### src/rtl/stream_buffer_reader_pkg.sv
// Shared types and constants for the stream buffer reader: request/metadata
// layouts, FSM encoding and the beat-count helper.
package stream_buffer_reader_pkg;
  localparam int AXI_DATA_BITS       = 512;
  localparam int DATA_BYTES          = AXI_DATA_BITS / 8;
  localparam int VADDR_BITS          = 48;
  localparam int LEN_BITS            = 28;
  localparam int SIZE_BITS           = 32;
  localparam int TRANSFER_SIZE_BYTES = 4096;
  localparam int BEAT_BITS           = $clog2(TRANSFER_SIZE_BYTES / DATA_BYTES) + 1;

  localparam logic [4:0] OPC_READ  = 5'h01;
  localparam logic [1:0] STRM_CARD = 2'd1;

  typedef logic [VADDR_BITS-1:0] vaddress_t;

  typedef struct packed {
    logic [BEAT_BITS-1:0] beats;
    logic                 tlast;
  } read_meta_t;

  typedef struct packed {
    logic [4:0]          opcode;
    logic [1:0]          strm;
    logic [3:0]          dest;
    vaddress_t           vaddr;
    logic [LEN_BITS-1:0] len;
    logic                last;
  } req_t;

  typedef enum logic {
    ST_IDLE  = 1'b0,
    ST_ISSUE = 1'b1
  } state_t;

  // Number of data beats needed to carry len bytes (rounded up).
  function automatic logic [BEAT_BITS-1:0] len_to_beats(input logic [LEN_BITS-1:0] len);
    logic [LEN_BITS-1:0] b;
    b = (len + LEN_BITS'(DATA_BYTES - 1)) / LEN_BITS'(DATA_BYTES);
    return b[BEAT_BITS-1:0];
  endfunction
endpackage

### src/rtl/stream_buffer_reader_fifo.sv
// Synchronous FIFO of per-request metadata; a pop and push in the same cycle
// are both honoured even when full.
module read_meta_fifo
  import stream_buffer_reader_pkg::*;
#(
  parameter int DEPTH = 8
) (
  input  logic       clk,
  input  logic       rst,
  input  logic       push,
  input  read_meta_t wdata,
  input  logic       pop,
  output read_meta_t rdata,
  output logic       full,
  output logic       empty
);
  localparam int PTR_W = (DEPTH > 1) ? $clog2(DEPTH) : 1;
  localparam int CNT_W = $clog2(DEPTH + 1);

  read_meta_t       mem_q [DEPTH];
  logic [PTR_W-1:0] wr_ptr_q, wr_ptr_d, rd_ptr_q, rd_ptr_d;
  logic [CNT_W-1:0] count_q, count_d;
  logic             push_ok, pop_ok;

  function automatic logic [PTR_W-1:0] ptr_inc(input logic [PTR_W-1:0] p);
    return (p == PTR_W'(DEPTH - 1)) ? '0 : p + PTR_W'(1);
  endfunction

  assign full    = (count_q == CNT_W'(DEPTH));
  assign empty   = (count_q == '0);
  assign rdata   = mem_q[rd_ptr_q];
  assign pop_ok  = pop && !empty;
  // The pop frees a slot first, so a push into a full FIFO is not lost.
  assign push_ok = push && (!full || pop_ok);

  always_comb begin
    wr_ptr_d = push_ok ? ptr_inc(wr_ptr_q) : wr_ptr_q;
    rd_ptr_d = pop_ok ? ptr_inc(rd_ptr_q) : rd_ptr_q;
    count_d  = count_q + CNT_W'(push_ok) - CNT_W'(pop_ok);
  end

  always_ff @(posedge clk) begin
    if (rst) begin
      wr_ptr_q <= '0;
      rd_ptr_q <= '0;
      count_q  <= '0;
    end else begin
      wr_ptr_q <= wr_ptr_d;
      rd_ptr_q <= rd_ptr_d;
      count_q  <= count_d;
    end
  end

  always_ff @(posedge clk) begin
    if (push_ok) mem_q[wr_ptr_q] <= wdata;
  end
endmodule

### src/rtl/stream_buffer_reader.sv
// Consumer end of the stream buffer link: splits chunk descriptors into card
// read requests, bounds outstanding reads and forwards returned data.
module stream_buffer_reader
  import stream_buffer_reader_pkg::*;
#(
  parameter int AXI_STRM_ID     = 0,
  parameter int TRANSFER_SIZE   = TRANSFER_SIZE_BYTES,
  parameter int MAX_OUTSTANDING = 4,
  parameter int META_DEPTH      = 8
) (
  input  logic                     clk,
  input  logic                     rst,
  input  vaddress_t                link_vaddr,
  input  logic [SIZE_BITS-1:0]     link_size,
  input  logic                     link_last,
  input  logic                     link_valid,
  output logic                     link_ready,
  output req_t                     sq_rd_data,
  output logic                     sq_rd_valid,
  input  logic                     sq_rd_ready,
  input  logic                     cq_rd_valid,
  output logic                     cq_rd_ready,
  input  logic [AXI_DATA_BITS-1:0] in_tdata,
  input  logic [DATA_BYTES-1:0]    in_tkeep,
  input  logic                     in_tlast,
  input  logic                     in_tvalid,
  output logic                     in_tready,
  output logic [AXI_DATA_BITS-1:0] out_tdata,
  output logic [DATA_BYTES-1:0]    out_tkeep,
  output logic                     out_tlast,
  output logic                     out_tvalid,
  input  logic                     out_tready,
  output logic                     zero_size_err,
  output state_t                   state_dbg
);
  localparam int OUT_W = $clog2(MAX_OUTSTANDING + 1);

  state_t               state_q, state_d;
  vaddress_t            cur_vaddr_q, cur_vaddr_d;
  logic [SIZE_BITS-1:0] remaining_q, remaining_d;
  logic                 chunk_last_q, chunk_last_d;
  logic                 zero_size_err_q, zero_size_err_d;
  logic [OUT_W-1:0]     outstanding_q, outstanding_d;
  logic [BEAT_BITS-1:0] beat_cnt_q, beat_cnt_d;

  logic [LEN_BITS-1:0]  req_len;
  logic                 final_req, issue;
  logic                 meta_push, meta_pop, meta_full, meta_empty;
  read_meta_t           meta_wdata, meta_head;
  logic                 beat_fire, beat_last;
  logic                 unused_in_tlast;

  // Every port pair moves a transfer on a cycle where valid && ready; a raised
  // valid and its payload stay put until then.
  assign final_req = (remaining_q <= SIZE_BITS'(TRANSFER_SIZE));
  assign req_len   = final_req ? remaining_q[LEN_BITS-1:0] : LEN_BITS'(TRANSFER_SIZE);
  assign issue     = sq_rd_valid && sq_rd_ready;

  always_comb begin
    state_d         = state_q;
    cur_vaddr_d     = cur_vaddr_q;
    remaining_d     = remaining_q;
    chunk_last_d    = chunk_last_q;
    zero_size_err_d = zero_size_err_q;
    link_ready      = 1'b0;
    sq_rd_valid     = 1'b0;
    meta_push       = 1'b0;
    meta_wdata      = '0;
    case (state_q)
      ST_IDLE: begin
        link_ready = !rst;
        if (link_valid && link_ready) begin
          cur_vaddr_d  = link_vaddr;
          remaining_d  = link_size;
          chunk_last_d = link_last;
          if (link_size == '0) zero_size_err_d = 1'b1;
          else state_d = ST_ISSUE;
        end
      end
      ST_ISSUE: begin
        // Outstanding only falls and the FIFO only drains while a request waits,
        // so this throttle never withdraws an asserted valid.
        sq_rd_valid = (outstanding_q < OUT_W'(MAX_OUTSTANDING)) && !meta_full;
        if (issue) begin
          cur_vaddr_d      = cur_vaddr_q + vaddress_t'(req_len);
          remaining_d      = remaining_q - SIZE_BITS'(req_len);
          meta_push        = 1'b1;
          meta_wdata.beats = len_to_beats(req_len);
          meta_wdata.tlast = chunk_last_q && final_req;
          if (final_req) state_d = ST_IDLE;
        end
      end
      default: state_d = ST_IDLE;
    endcase
  end

  always_comb begin
    sq_rd_data        = '0;
    sq_rd_data.opcode = OPC_READ;
    sq_rd_data.strm   = STRM_CARD;
    sq_rd_data.dest   = 4'(AXI_STRM_ID);
    sq_rd_data.vaddr  = cur_vaddr_q;
    sq_rd_data.len    = req_len;
    sq_rd_data.last   = 1'b1;
  end

  // Completions saturate at zero; issue plus completion cancels out.
  always_comb begin
    outstanding_d = outstanding_q;
    if (issue && !cq_rd_valid) outstanding_d = outstanding_q + OUT_W'(1);
    else if (!issue && cq_rd_valid && (outstanding_q != '0)) outstanding_d = outstanding_q - OUT_W'(1);
  end

  assign cq_rd_ready     = 1'b1;
  assign out_tvalid      = in_tvalid && !meta_empty;
  assign in_tready       = out_tready && !meta_empty;
  assign out_tdata       = in_tdata;
  assign out_tkeep       = in_tkeep;
  assign beat_fire       = out_tvalid && out_tready;
  assign beat_last       = (beat_cnt_q == meta_head.beats - BEAT_BITS'(1));
  assign out_tlast       = beat_last && meta_head.tlast;
  assign meta_pop        = beat_fire && beat_last;
  assign unused_in_tlast = in_tlast;
  assign zero_size_err   = zero_size_err_q;
  assign state_dbg       = state_q;

  always_comb begin
    beat_cnt_d = beat_cnt_q;
    if (beat_fire) beat_cnt_d = beat_last ? '0 : beat_cnt_q + BEAT_BITS'(1);
  end

  read_meta_fifo #(.DEPTH(META_DEPTH)) u_meta_fifo (
    .clk   (clk),
    .rst   (rst),
    .push  (meta_push),
    .wdata (meta_wdata),
    .pop   (meta_pop),
    .rdata (meta_head),
    .full  (meta_full),
    .empty (meta_empty)
  );

  always_ff @(posedge clk) begin
    if (rst) begin
      state_q         <= ST_IDLE;
      cur_vaddr_q     <= '0;
      remaining_q     <= '0;
      chunk_last_q    <= 1'b0;
      zero_size_err_q <= 1'b0;
      outstanding_q   <= '0;
      beat_cnt_q      <= '0;
    end else begin
      state_q         <= state_d;
      cur_vaddr_q     <= cur_vaddr_d;
      remaining_q     <= remaining_d;
      chunk_last_q    <= chunk_last_d;
      zero_size_err_q <= zero_size_err_d;
      outstanding_q   <= outstanding_d;
      beat_cnt_q      <= beat_cnt_d;
    end
  end
endmodule

### config.mk
export PLATFORM = asap7
export DESIGN_NAME = stream_buffer_reader
export DESIGN_NICKNAME = d
export VERILOG_FILES = /design/src/rtl/stream_buffer_reader_pkg.sv /design/src/rtl/stream_buffer_reader_fifo.sv /design/src/rtl/stream_buffer_reader.sv
export SDC_FILE = /design/constraint.sdc
export NUM_CORES = 1
export LEC_CHECK = 0
export BUFFER_PORTS_ARGS = -buffer_cell BUFx3_ASAP7_75t_R
export CAP_MARGIN = 15
export CORE_AREA = 1 1 44.3 44.5
export CORNER = BC
export DETAILED_ROUTE_END_ITERATION = 7
export DIE_AREA = 0 0 45.3 45.5
export PLACE_DENSITY_LB_ADDON = 0.08
export RECOVER_POWER = 50
export SYNTH_ARGS = -nofsm -noshare
export SYNTH_HDL_FRONTEND = slang
export SYNTH_SLANG_ARGS = --single-unit
export TNS_END_PERCENT = 5
### constraint.sdc
# times in ps, capacitances in fF
create_clock -name clk -period 600 [get_ports clk]
set_clock_uncertainty 5 [all_clocks]
set_input_delay 30 -clock clk [delete_from_list [all_inputs] [get_ports clk]]
set_output_delay 30 -clock clk [all_outputs]
set_load 0.5 [all_outputs]
==> results of run 1 <==
synth_stat cells (28+ instances only):
| cell type | count | area share, % |
|---|---|---|
| AND2x2 | 73 | 3.0 |
| INVx1 | 144 | 3.0 |
| OA21x2 | 103 | 4.9 |
| OR2x2 | 30 | 1.2 |
| AO21x1 | 82 | 3.4 |
| BUFx2 | 702 | 24 |
| XNOR2x2 | 39 | 2.9 |
| AOI21x1 | 29 | 1.6 |
| OR3x1 | 61 | 2.5 |
| NAND2x1 | 126 | 5.2 |
| OA211x2 | 52 | 2.9 |
| DFFHQNx1 | 170 | 23 |
| OR4x1 | 32 | 1.5 |
| AND3x1 | 69 | 2.8 |
| AO32x1 | 28 | 1.5 |
| NOR2x1 | 62 | 2.5 |
| AND4x1 | 35 | 1.7 |
stage by stage:
step | setup WS [ps] | instance area (um2)
after floorplan | 142 | 214
after detailed placement | 100 | 188
final | 108 | 210
after global placement | 101 | 188
after global routing | 84.0 | 210
after CTS | 99.1 | 210
cell families (layout without fill, tap and decap cells):
| group | Yosys count | count (layout) | synth area share (%) |
|---|---|---|---|
| buffers and inverters | 858 | 507 | 27.6 |
| XOR/XNOR | 49 | 49 | 3.70 |
| AO/OA/AOI/OAI | 388 | 388 | 20.8 |
| flip-flops | 170 | 170 | 23.3 |
| other | 2 | 28 | 0.0411 |
| adder cells (fa/ha/maj) | 15 | 15 | 1.03 |
| AND/OR/NAND/NOR | 534 | 534 | 23.5 |
worst reg2reg max path: stages (launching register included):
cell and delay, ps:
DFFHQNx1 47, AND3x1 30, AND4x1 47, AND2x4 29
NAND2x1 16, NOR2x1 15, AND2x2 19, FAx1 22
AO21x1 22, AND2x2 14, OR3x1 22, AOI22x1 15
AO22x1 29, AO32x1 31, AO22x1 28, AO21x1 40
AND5x1 39, OR3x1 14
worst max path at each step:
stage | from | to | slack (ps) | cells after the start
detailed placement | remaining_q[13]$_SDFFE_PP0P_ | cur_vaddr_q[46]$_SDFFE_PP0P_ | 100 | 17
finish | remaining_q[14]$_SDFFE_PP0P_ | cur_vaddr_q[46]$_SDFFE_PP0P_ | 108 | 17
global route | remaining_q[14]$_SDFFE_PP0P_ | cur_vaddr_q[46]$_SDFFE_PP0P_ | 84 | 17
CTS | remaining_q[13]$_SDFFE_PP0P_ | cur_vaddr_q[46]$_SDFFE_PP0P_ | 99 | 17
floorplan | remaining_q[23]$_SDFFE_PP0P_ | cur_vaddr_q[46]$_SDFFE_PP0P_ | 142 | 19
global placement | remaining_q[14]$_SDFFE_PP0P_ | cur_vaddr_q[46]$_SDFFE_PP0P_ | 101 | 17
sequential cells by signal, indices dropped and copies added (netlist names), named ones only:
register	flops
u_meta_fifo.mem_q	64
cur_vaddr_q	48
remaining_q	32
beat_cnt_q	7
u_meta_fifo.count_q	4
outstanding_q	3
u_meta_fifo.rd_ptr_q	3
u_meta_fifo.wr_ptr_q	3
chunk_last_q	1
state_dbg	1
zero_size_err	1
report_power, final:
part	total, mW	switching, mW	internal, mW
sequential	0.517	0.0414	0.476
clock	0.723	0.223	0.500
combinational	0.341	0.162	0.179
what timing repair did:
item	4_1_cts	5_1_grt
setup buffers	0	0
endpoints found under the setup margin	0	0
hold buffers	160	0
endpoints found under the hold margin	81	0
area by class of cell:
class	instances	area (um2)
multi-input cells	986	104
repair buffers	331	26.7
well taps	401	11.7
inverters	144	6.31
tie cells	28	1.22
flip-flops and latches	170	49.6
fillers	7297	1660
clock inverters	7	0.685
clock buffers	25	9.77
routing by layer:
layer / vias up / share of wire [%]
M7: - / 0.27
M3: 702 / 43
M4: 784 / 7.2
M6: 18 / 3.5
M1: 5464 / -
M5: 442 / 6.7
M2: 8275 / 39
==> impl_metrics.tcl, run 1 <==
set metrics [dict create \
    post_layout_nonfiller_instances 2092 \
    cp-start-kind "flop" \
    period_needed_ps 492 \
    p_leak_nw 137 \
    hp-start "link_size[9]" \
    mostFrequentLayoutCells "DFFHQNx1 (170), BUFx3 (169), BUFx2 (160), INVx1 (143), NAND2x1 (126)" \
    insertion_delay_ps 61 \
    use_m3_pct 8.84 \
    cts.sinks 170 \
    antenna_left 0 \
    cpMaxStageDelayCell "DFFHQNx1" \
    fin_setup_tns_ps 0 \
    via_count 15700 \
    start_util_pct 11.4 \
    ys_warn_count 1 \
    wirelength_mm 8.42 \
    syn_inst 2016 \
    clk_pin_slew_worst_paths_ps 13 \
    worstPathMaxFanout 14 \
    routabilityCongestion 0.519 \
    finalNetCount 2346 \
    r2r_slack_ps 108 \
    seq_area_frac_synth_pct 23.3 \
    crit_family "simple AND/OR/NAND/NOR gates" \
    m2Wirelength_mm 3.28 \
    syn_area_um2 213 \
    rsz0062_at_grt "false" \
    crit_path_end_kind "flop" \
    crit_buf_inv 0 \
    num_io_pins 1337 \
    use_m4_pct 1.88 \
    cts-resized-gates 0 \
    area_growth_pct -1.15 \
    place_hpwl_mm 6.25 \
    worst_slew_pin_slew_ps 210 \
    slowest_delay_ps 47 \
    initialDrtViolationCount 214 \
    gr-usage-m2_pct 9.85 \
    clk_root_buffer_cell "BUFx16f" \
    avgSynthCellArea_um2 0.106 \
    final_common_cell "DFFHQNx1" \
    top_usage_layer "M2" \
    grt_max_degree 92 \
    wl_m3_mm 3.65 \
    max-slew-margin-rel_pct 34.3 \
    io_buffer_count 155 \
    ys.flop_type "DFFHQNx1" \
    track_usage_pct 4.74 \
    maxSlewViolCount 0 \
    drt-wirelength-per-cell_um 4.02 \
    synthDistinctLibCells 48 \
    layout-drive-gt1-share_pct 41.6 \
    grt_pass1_vias 14500 \
    die-area_um2 2060 \
    n_antenna_cell 0 \
    holdPathStages 4 \
    synth-seq-cells 170 \
    viasPerCell 7.50 \
    status "complete, no violations" \
    htreeDepth 4 \
    die_h_um 45.5 \
    fin_hold_ws_ps 9.71 \
    finalPower_mw 1.58 \
    max_cap_viol_count 0 \
    worst-setup-path-type "flop to flop" \
    grt_first_pass_wirelength_mm 11.1 \
    async_flop_share_pct 0 \
    setup_viol 0 \
    drc 0 \
    num_rows 160 \
    r2r-end "cur_vaddr_q[46]$_SDFFE_PP0P_" \
    reg2reg_depth 17 \
    post-route-util_pct 11.3 \
    rr_startpoint "remaining_q[14]$_SDFFE_PP0P_" \
    first_pass_iters 4 \
    min_to "remaining_q[9]$_SDFFE_PP0P_" \
    grt_overflow 0 \
    dr_wl_m4_um 608 \
    core_area_um2 1870 \
    hold_viol_final 0 \
    powerDensity_nw_per_um2 7520 \
    dieWidth_um 45.3 \
    cts_tree "done" \
    period_share_pct 82.0 \
    hp-class "primary input to flop" \
    irDropWorstVdd_uv 3090 \
    numCtsBuffers 17 \
    place_inst 1900 \
    clock_path_buffers 2 \
    cp_data_required_time_ps 645 \
    clock.fmax_ghz 2.03 \
    cp.arrival_ps 537 \
    path_cells "AND3x1, AND4x1, AND2x4, NAND2x1, NOR2x1, AND2x2, FAx1, AO21x1, AND2x2, OR3x1, AOI22x1, AO22x1, AO32x1, AO22x1, AO21x1, AND5x1, OR3x1" \
]
No activity file was read; power rests on OpenSTA's default activity.
==> run 2: changes to the inputs <==
--- a/config.mk
+++ b/config.mk
@@ -7,10 +7,10 @@
 export LEC_CHECK = 0
 export BUFFER_PORTS_ARGS = -buffer_cell BUFx3_ASAP7_75t_R
 export CAP_MARGIN = 15
-export CORE_AREA = 1 1 44.3 44.5
+export CORE_AREA = 1 1 45.2 45.4
 export CORNER = BC
 export DETAILED_ROUTE_END_ITERATION = 7
-export DIE_AREA = 0 0 45.3 45.5
+export DIE_AREA = 0 0 46.2 46.4
 export PLACE_DENSITY_LB_ADDON = 0.08
 export RECOVER_POWER = 50
 export SYNTH_ARGS = -nofsm -noshare
==> constraint.sdc (replaced) <==
# times in ps, capacitances in fF
create_clock -name clk -period 440 [get_ports clk]
set_clock_uncertainty 5 [all_clocks]
set_input_delay 22 -clock clk [delete_from_list [all_inputs] [get_ports clk]]
set_output_delay 22 -clock clk [all_outputs]
set_load 0.5 [all_outputs]
==> run 2 against run 1 <==
Effect of this change:
- combinational power is 52% higher
- maximum frequency rose by 17%
- critical path type unchanged
- sequential power up 34%
- highest routed layer unchanged
- die area up 4.0%
==> impl_metrics.tcl, run 2 (synthesized netlist as in run 1, its figures left out) <==
set metrics [dict create \
    htreeDepth 4 \
    insertion_delay_ps 71 \
    hold_viol_final 0 \
    start_util_pct 10.9 \
    hp-start "link_vaddr[10]" \
    die_h_um 46.4 \
    area_growth_pct 4.06 \
    setup_ws_ps 20.0 \
    worst_slew_pin_slew_ps 142 \
    place_hpwl_mm 6.59 \
    num_rows 164 \
    cts.sinks 170 \
    num_io_pins 1337 \
    drc 0 \
    dr_wl_m4_um 734 \
    layout-drive-gt1-share_pct 45.9 \
    grt_overflow 0 \
    initialDrtViolationCount 325 \
    max-slew-margin-rel_pct 55.5 \
    grt_pass1_vias 15300 \
    cts_tree "done" \
    clock.fmax_ghz 2.38 \
    regMostFlops "u_meta_fifo.mem_q" \
    track_usage_pct 4.74 \
    antenna_left 0 \
    hp-class "primary input to flop" \
    postCtsSetupBuffers 0 \
    cp.arrival_ps 470 \
    crit_path_end_kind "flop" \
    status "complete, no violations" \
    fin_hold_ws_ps 6.87 \
    io_buffer_count 155 \
    dieWidth_um 46.2 \
    period_share_pct 95.5 \
    m2Wirelength_mm 3.51 \
    wirelength_mm 8.74 \
    wl_m3_mm 3.68 \
    rr_startpoint "remaining_q[30]$_SDFFE_PP0P_" \
    post-route-util_pct 11.3 \
    via_count 16500 \
    irDropWorstVdd_uv 3210 \
    nFillCells 7637 \
    grt_max_degree 80 \
    reg.largest.list "u_meta_fifo.mem_q: 64 flops, cur_vaddr_q: 48 flops, remaining_q: 32 flops" \
    setup_viol 0 \
    numCtsBuffers 17 \
    worst-setup-path-type "flop to flop" \
    clk_root_buffer_cell "BUFx16f" \
    viasPerCell 7.43 \
    rsz0062_at_grt "true" \
    grt_first_pass_wirelength_mm 11.6 \
    final_common_cell "BUFx2" \
    max_cap_viol_count 0 \
    cp-start-kind "flop" \
    first_pass_iters 4 \
    cp_data_required_time_ps 490 \
    clock_path_buffers 2 \
    routabilityCongestion 0.530 \
    n_antenna_cell 0 \
    finalNetCount 2472 \
    p_leak_nw 147 \
    preCtsSetupSlack_ps 3.84 \
    period_needed_ps 420 \
    drt-wirelength-per-cell_um 3.92 \
    startpoint "remaining_q[30]$_SDFFE_PP0P_" \
    powerDensity_nw_per_um2 10100 \
    mostFrequentLayoutCells "BUFx2 (245), BUFx3 (207), DFFHQNx1 (170), INVx1 (143), NAND2x1 (125)" \
    die-area_um2 2140 \
    clk_pin_slew_worst_paths_ps 12 \
    largest_reg_flops 64 \
    maxSlewViolCount 0 \
    worstPathMaxFanout 5 \
    core_area_um2 1960 \
    fin_setup_tns_ps 0 \
]
run 2: cell types whose count changed in the layout (fill, tap and decap cells not counted), sizes merged:
cell	before	now
BUF	356	484
INV	151	148
CKINVDC	0	1
run 2: metrics by stage:
| step | instance area [um2] | instances | power [mW] |
|---|---|---|---|
| 2_1_floorplan | 214 | 2042 | 1.17 |
| 5_1_grt | 221 | 2228 | 2.32 |
| 4_1_cts | 221 | 2228 | 2.27 |
| 6_report | 221 | 2228 | 2.24 |
| 3_5_place_dp | 192 | 1952 | 1.19 |
| 3_3_place_gp | 192 | 1952 | 1.19 |
run 2: layout make-up:
type | count | area [um2] | area share [%]
clock inverters | 5 | 0.758 | 0.342
tie cells | 28 | 1.22 | 0.553
flip-flops and latches | 170 | 49.6 | 22.4
inverters | 144 | 6.31 | 2.85
repair buffers | 457 | 36.8 | 16.6
multi-input cells | 986 | 105 | 47.2
well taps | 411 | 12.0 | 5.41
clock buffers | 27 | 10.3 | 4.66
run 2: worst max-delay path, stage by stage (launching register included):
cell and delay [ps]:
DFFHQNx1 40, AND4x1 30, AND5x2 33, AND2x4 16, NAND2x1 11, NOR2x1 12, AND2x2 19, FAx1 17
AO21x1 20, AND2x2 14, OR3x1 22, AOI22x1 15, AO22x2 22, BUFx3 15, NAND3x1 15, AOI21x1 19
OA21x2 28, AND2x2 17, AO221x1 17, BUFx2 14
run 2: report_power, final:
part	total, mW	internal, mW	switching (mW)	leakage, nW
sequential	0.695	0.648	0.0471	25.8
combinational	0.517	0.273	0.244	110
clock	1.02	0.722	0.302	11.1
total	2.24	1.64	0.593	147
run 2: timing repair:
item,in CTS,in global routing
hold buffers,244,0
gates resized for setup,0,3
endpoints found under the hold margin,87,0
setup endpoints to repair,0,7
run 2: metal layers:
metal / global-route usage [%] / vias to the layer above / part of all wire (%)
M1: - / 5718 / -
M2: 10.0 / 8759 / 40
M3: 8.62 / 701 / 42
M4: 2.04 / 881 / 8.4
M5: 1.49 / 468 / 5.5
M6: 1.82 / 18 / 3.5
M7: 0.108 / - / 0.27
run 2: worst paths after layout:
path / end / slack (ps) / cells past startpoint
hold / removal: cur_vaddr_q[10]$_SDFFE_PP0P_ / 7 / 5
setup / recovery: cur_vaddr_q[30]$_SDFFE_PP0P_ / 20 / 19
setup reg to reg: cur_vaddr_q[30]$_SDFFE_PP0P_ / 20 / 19
hold reg to reg: u_meta_fifo.mem_q[5][3]$_DFFE_PP_ / 39 / 2
==> run 3: changes to the inputs <==
--- a/config.mk
+++ b/config.mk
@@ -7,13 +7,15 @@
 export LEC_CHECK = 0
 export BUFFER_PORTS_ARGS = -buffer_cell BUFx3_ASAP7_75t_R
 export CAP_MARGIN = 15
-export CORE_AREA = 1 1 45.2 45.4
+export CORE_AREA = 1 1 44.2 44.4
 export CORNER = BC
 export DETAILED_ROUTE_END_ITERATION = 7
-export DIE_AREA = 0 0 46.2 46.4
+export DIE_AREA = 0 0 45.2 45.4
 export PLACE_DENSITY_LB_ADDON = 0.08
 export RECOVER_POWER = 50
 export SYNTH_ARGS = -nofsm -noshare
 export SYNTH_HDL_FRONTEND = slang
+export SYNTH_HIERARCHICAL = 1
+export SYNTH_MINIMUM_KEEP_SIZE = 0
 export SYNTH_SLANG_ARGS = --single-unit
 export TNS_END_PERCENT = 5
==> run 3 against run 2 <==
Effect of this change:
- critical path depth is the same
- cell count grew 3.3%
- power grew 1.2%
- critical path type unchanged
==> impl_metrics.tcl, run 3 <==
set metrics [dict create \
    clock_path_buffers 2 \
    powerDensity_nw_per_um2 9830 \
    via_count 17500 \
    cp_data_required_time_ps 479 \
    wirelength_mm 10.3 \
    area_growth_pct 3.75 \
    antenna_left 0 \
    cts.sinks 170 \
    finalNetCount 2553 \
    synth-seq-cells 170 \
    max-slew-margin-rel_pct 44.8 \
    drc 0 \
    r2r_slack_ps 9 \
    num_rows 160 \
    synth_top_area_cell "BUFx2" \
    wl_m3_mm 3.75 \
    syn_area_um2 222 \
    m2Wirelength_mm 3.98 \
    post_layout_nonfiller_instances 2301 \
    period_needed_ps 431 \
    io_buffer_count 155 \
    synth_common_cells "BUFx2 (688), INVx1 (171), DFFHQNx1 (170)" \
    mostFrequentLayoutCells "BUFx2 (221), BUFx3 (205), DFFHQNx1 (169), INVx1 (168), AO21x1 (131)" \
    routabilityCongestion 0.530 \
    synth.top_cell.area_share_pct 22.6 \
    hold_viol_final 0 \
    design_area_um2 230 \
    yosysMostFrequentCell "BUFx2" \
    num_io_pins 1337 \
    finalPower_mw 2.26 \
    place_inst 2042 \
    maxSlewViolCount 0 \
    ys.flop_type "DFFHQNx1" \
    place_hpwl_mm 8.07 \
    fin_hold_ws_ps 11.0 \
    ys_warn_count 33 \
    cp.arrival_ps 470 \
    crit_path_end_kind "flop" \
    max_cap_viol_count 0 \
    syn_inst 2109 \
    regMostFlops "u_meta_fifo/mem_q" \
    rsz0062_at_grt "true" \
    irDropWorstVdd_uv 4010 \
    hp-class "primary input to flop" \
    grt_overflow 0 \
    clk_pin_slew_worst_paths_ps 15 \
    fin_setup_tns_ps 0 \
    die-area_um2 2050 \
    seq_area_frac_synth_pct 22.3 \
    layout-drive-gt1-share_pct 43.6 \
    start_util_pct 11.9 \
    dieWidth_um 45.2 \
    hp-start "link_vaddr[15]" \
    cp-start-kind "flop" \
    preCtsSetupSlack_ps 1.09 \
    htreeDepth 4 \
    status "complete, no violations" \
    async_flop_share_pct 0 \
    grt_max_degree 68 \
    synth_area_leaders "BUFx2 (23%), DFFHQNx1 (22%), AO21x1 (5.2%), AND3x1 (4.1%), OA211x2 (3.5%)" \
    place_area_um2 202 \
    numCtsBuffers 17 \
    core_area_um2 1860 \
    initialDrtViolationCount 298 \
    viasPerCell 7.62 \
    worst-setup-path-type "flop to flop" \
    final_common_cell "BUFx2" \
    n_antenna_cell 0 \
    dr_wl_m4_mm 1.28 \
    worst_slew_pin_slew_ps 177 \
    setup_ws_ps 9.07 \
    post-route-util_pct 12.4 \
    worstPathMaxFanout 7 \
    grt_pass1_vias 16100 \
    reg.largest.list "u_meta_fifo/mem_q: 64 flops, cur_vaddr_q: 48 flops, remaining_q: 32 flops" \
    largest_reg_flops 64 \
    setup_viol 0 \
    grt_first_pass_wirelength_mm 13.3 \
    p_leak_nw 154 \
    insertion_delay_ps 62 \
    drt-wirelength-per-cell_um 4.47 \
    top_layer "M7" \
    die_h_um 45.4 \
    track_usage_pct 5.75 \
    first_pass_iters 4 \
    avgSynthCellArea_um2 0.105 \
    period_share_pct 97.9 \
    cts_tree "done" \
    clock.fmax_ghz 2.32 \
    synthDistinctLibCells 52 \
    clk_root_buffer_cell "BUFx16f" \
]
## run 3: changes by cell type after synthesis, sizes merged, moves of 11 or more
cell / before / now
AO22: 17 / 3
AND3: 69 / 106
OA21: 103 / 65
OA211: 52 / 66
XOR2: 9 / 20
AO21: 82 / 141
OR3: 61 / 76
INV: 144 / 171
AND4: 36 / 58
NOR2: 62 / 81
XNOR2: 40 / 23
NAND2: 126 / 85
## run 3: kinds of logic (layout without fill, tap and decap cells)
| group | after synthesis | in the layout | share of synthesized area (%) |
|---|---|---|---|
| compound gates | 414 | 415 | 21.5 |
| simple gates | 584 | 584 | 25.0 |
| fa+ha+maj | 15 | 15 | 0.920 |
| xor+xnor | 43 | 43 | 3.11 |
| buf+inv | 881 | 645 | 27.1 |
| other cells | 2 | 28 | 0.0394 |
| flops | 170 | 170 | 22.3 |
## run 3: cell type report
class	instances	area, um2
fillers	7429	1630
multi-input cells	1057	113
flip-flops and latches	170	49.6
repair buffers	442	36.4
well taps	401	11.7
clock buffers	23	9.54
inverters	171	7.52
clock inverters	9	1.57
tie cells	28	1.22
## run 3: metal layers
| metal | global-route usage (%) | vias up |
|---|---|---|
| M2 | 12.0 | 9283 |
| M5 | 2.57 | 500 |
| M1 | - | 6079 |
| M4 | 3.86 | 807 |
| M3 | 9.05 | 821 |
| M6 | 2.23 | 50 |
| M7 | 0.0673 | - |
## run 3: power breakdown
| group | switching (mW) | internal [mW] |
|---|---|---|
| Clock | 0.313 | 0.678 |
| Combinational | 0.288 | 0.296 |
| Sequential | 0.0513 | 0.637 |
| Total | 0.652 | 1.61 |
## run 3: final timing paths
| path | endpoint | cells past startpoint |
|---|---|---|
| setup / recovery | u_meta_fifo/count_q[2]$_SDFF_PP0_ | 19 |
| hold / removal | cur_vaddr_q[15]$_SDFFE_PP0P_ | 4 |
| setup reg to reg | u_meta_fifo/count_q[2]$_SDFF_PP0_ | 19 |
| hold reg to reg | u_meta_fifo/mem_q[1][0]$_DFFE_PP_ | 2 |
## run 3: timing repair
action | 4_1_cts | 5_1_grt
hold buffers | 220 | 0
pin swaps | 0 | 5
hold endpoints to repair | 89 | 0
cloned | 1 | 1
endpoints found under the setup margin | 1 | 55
resized for setup | 0 | 12
setup buffers | 0 | 5
## run 3: critical path, stage by stage, from the launching register on
cell and delay (ps):
DFFHQNx1 43, BUFx3 18, BUFx3 15, OA211x2 26, OR3x1 22, OA21x2 15, OR3x1 24, OR2x2 20
XOR2x2 24, AO21x1 12, AO32x1 18, AND4x1 25, AND3x4 24, BUFx4f 15, AND2x2 16, OAI21x1 11
FAx1 20, XNOR2x2 29, XNOR2x2 20, AND2x2 14
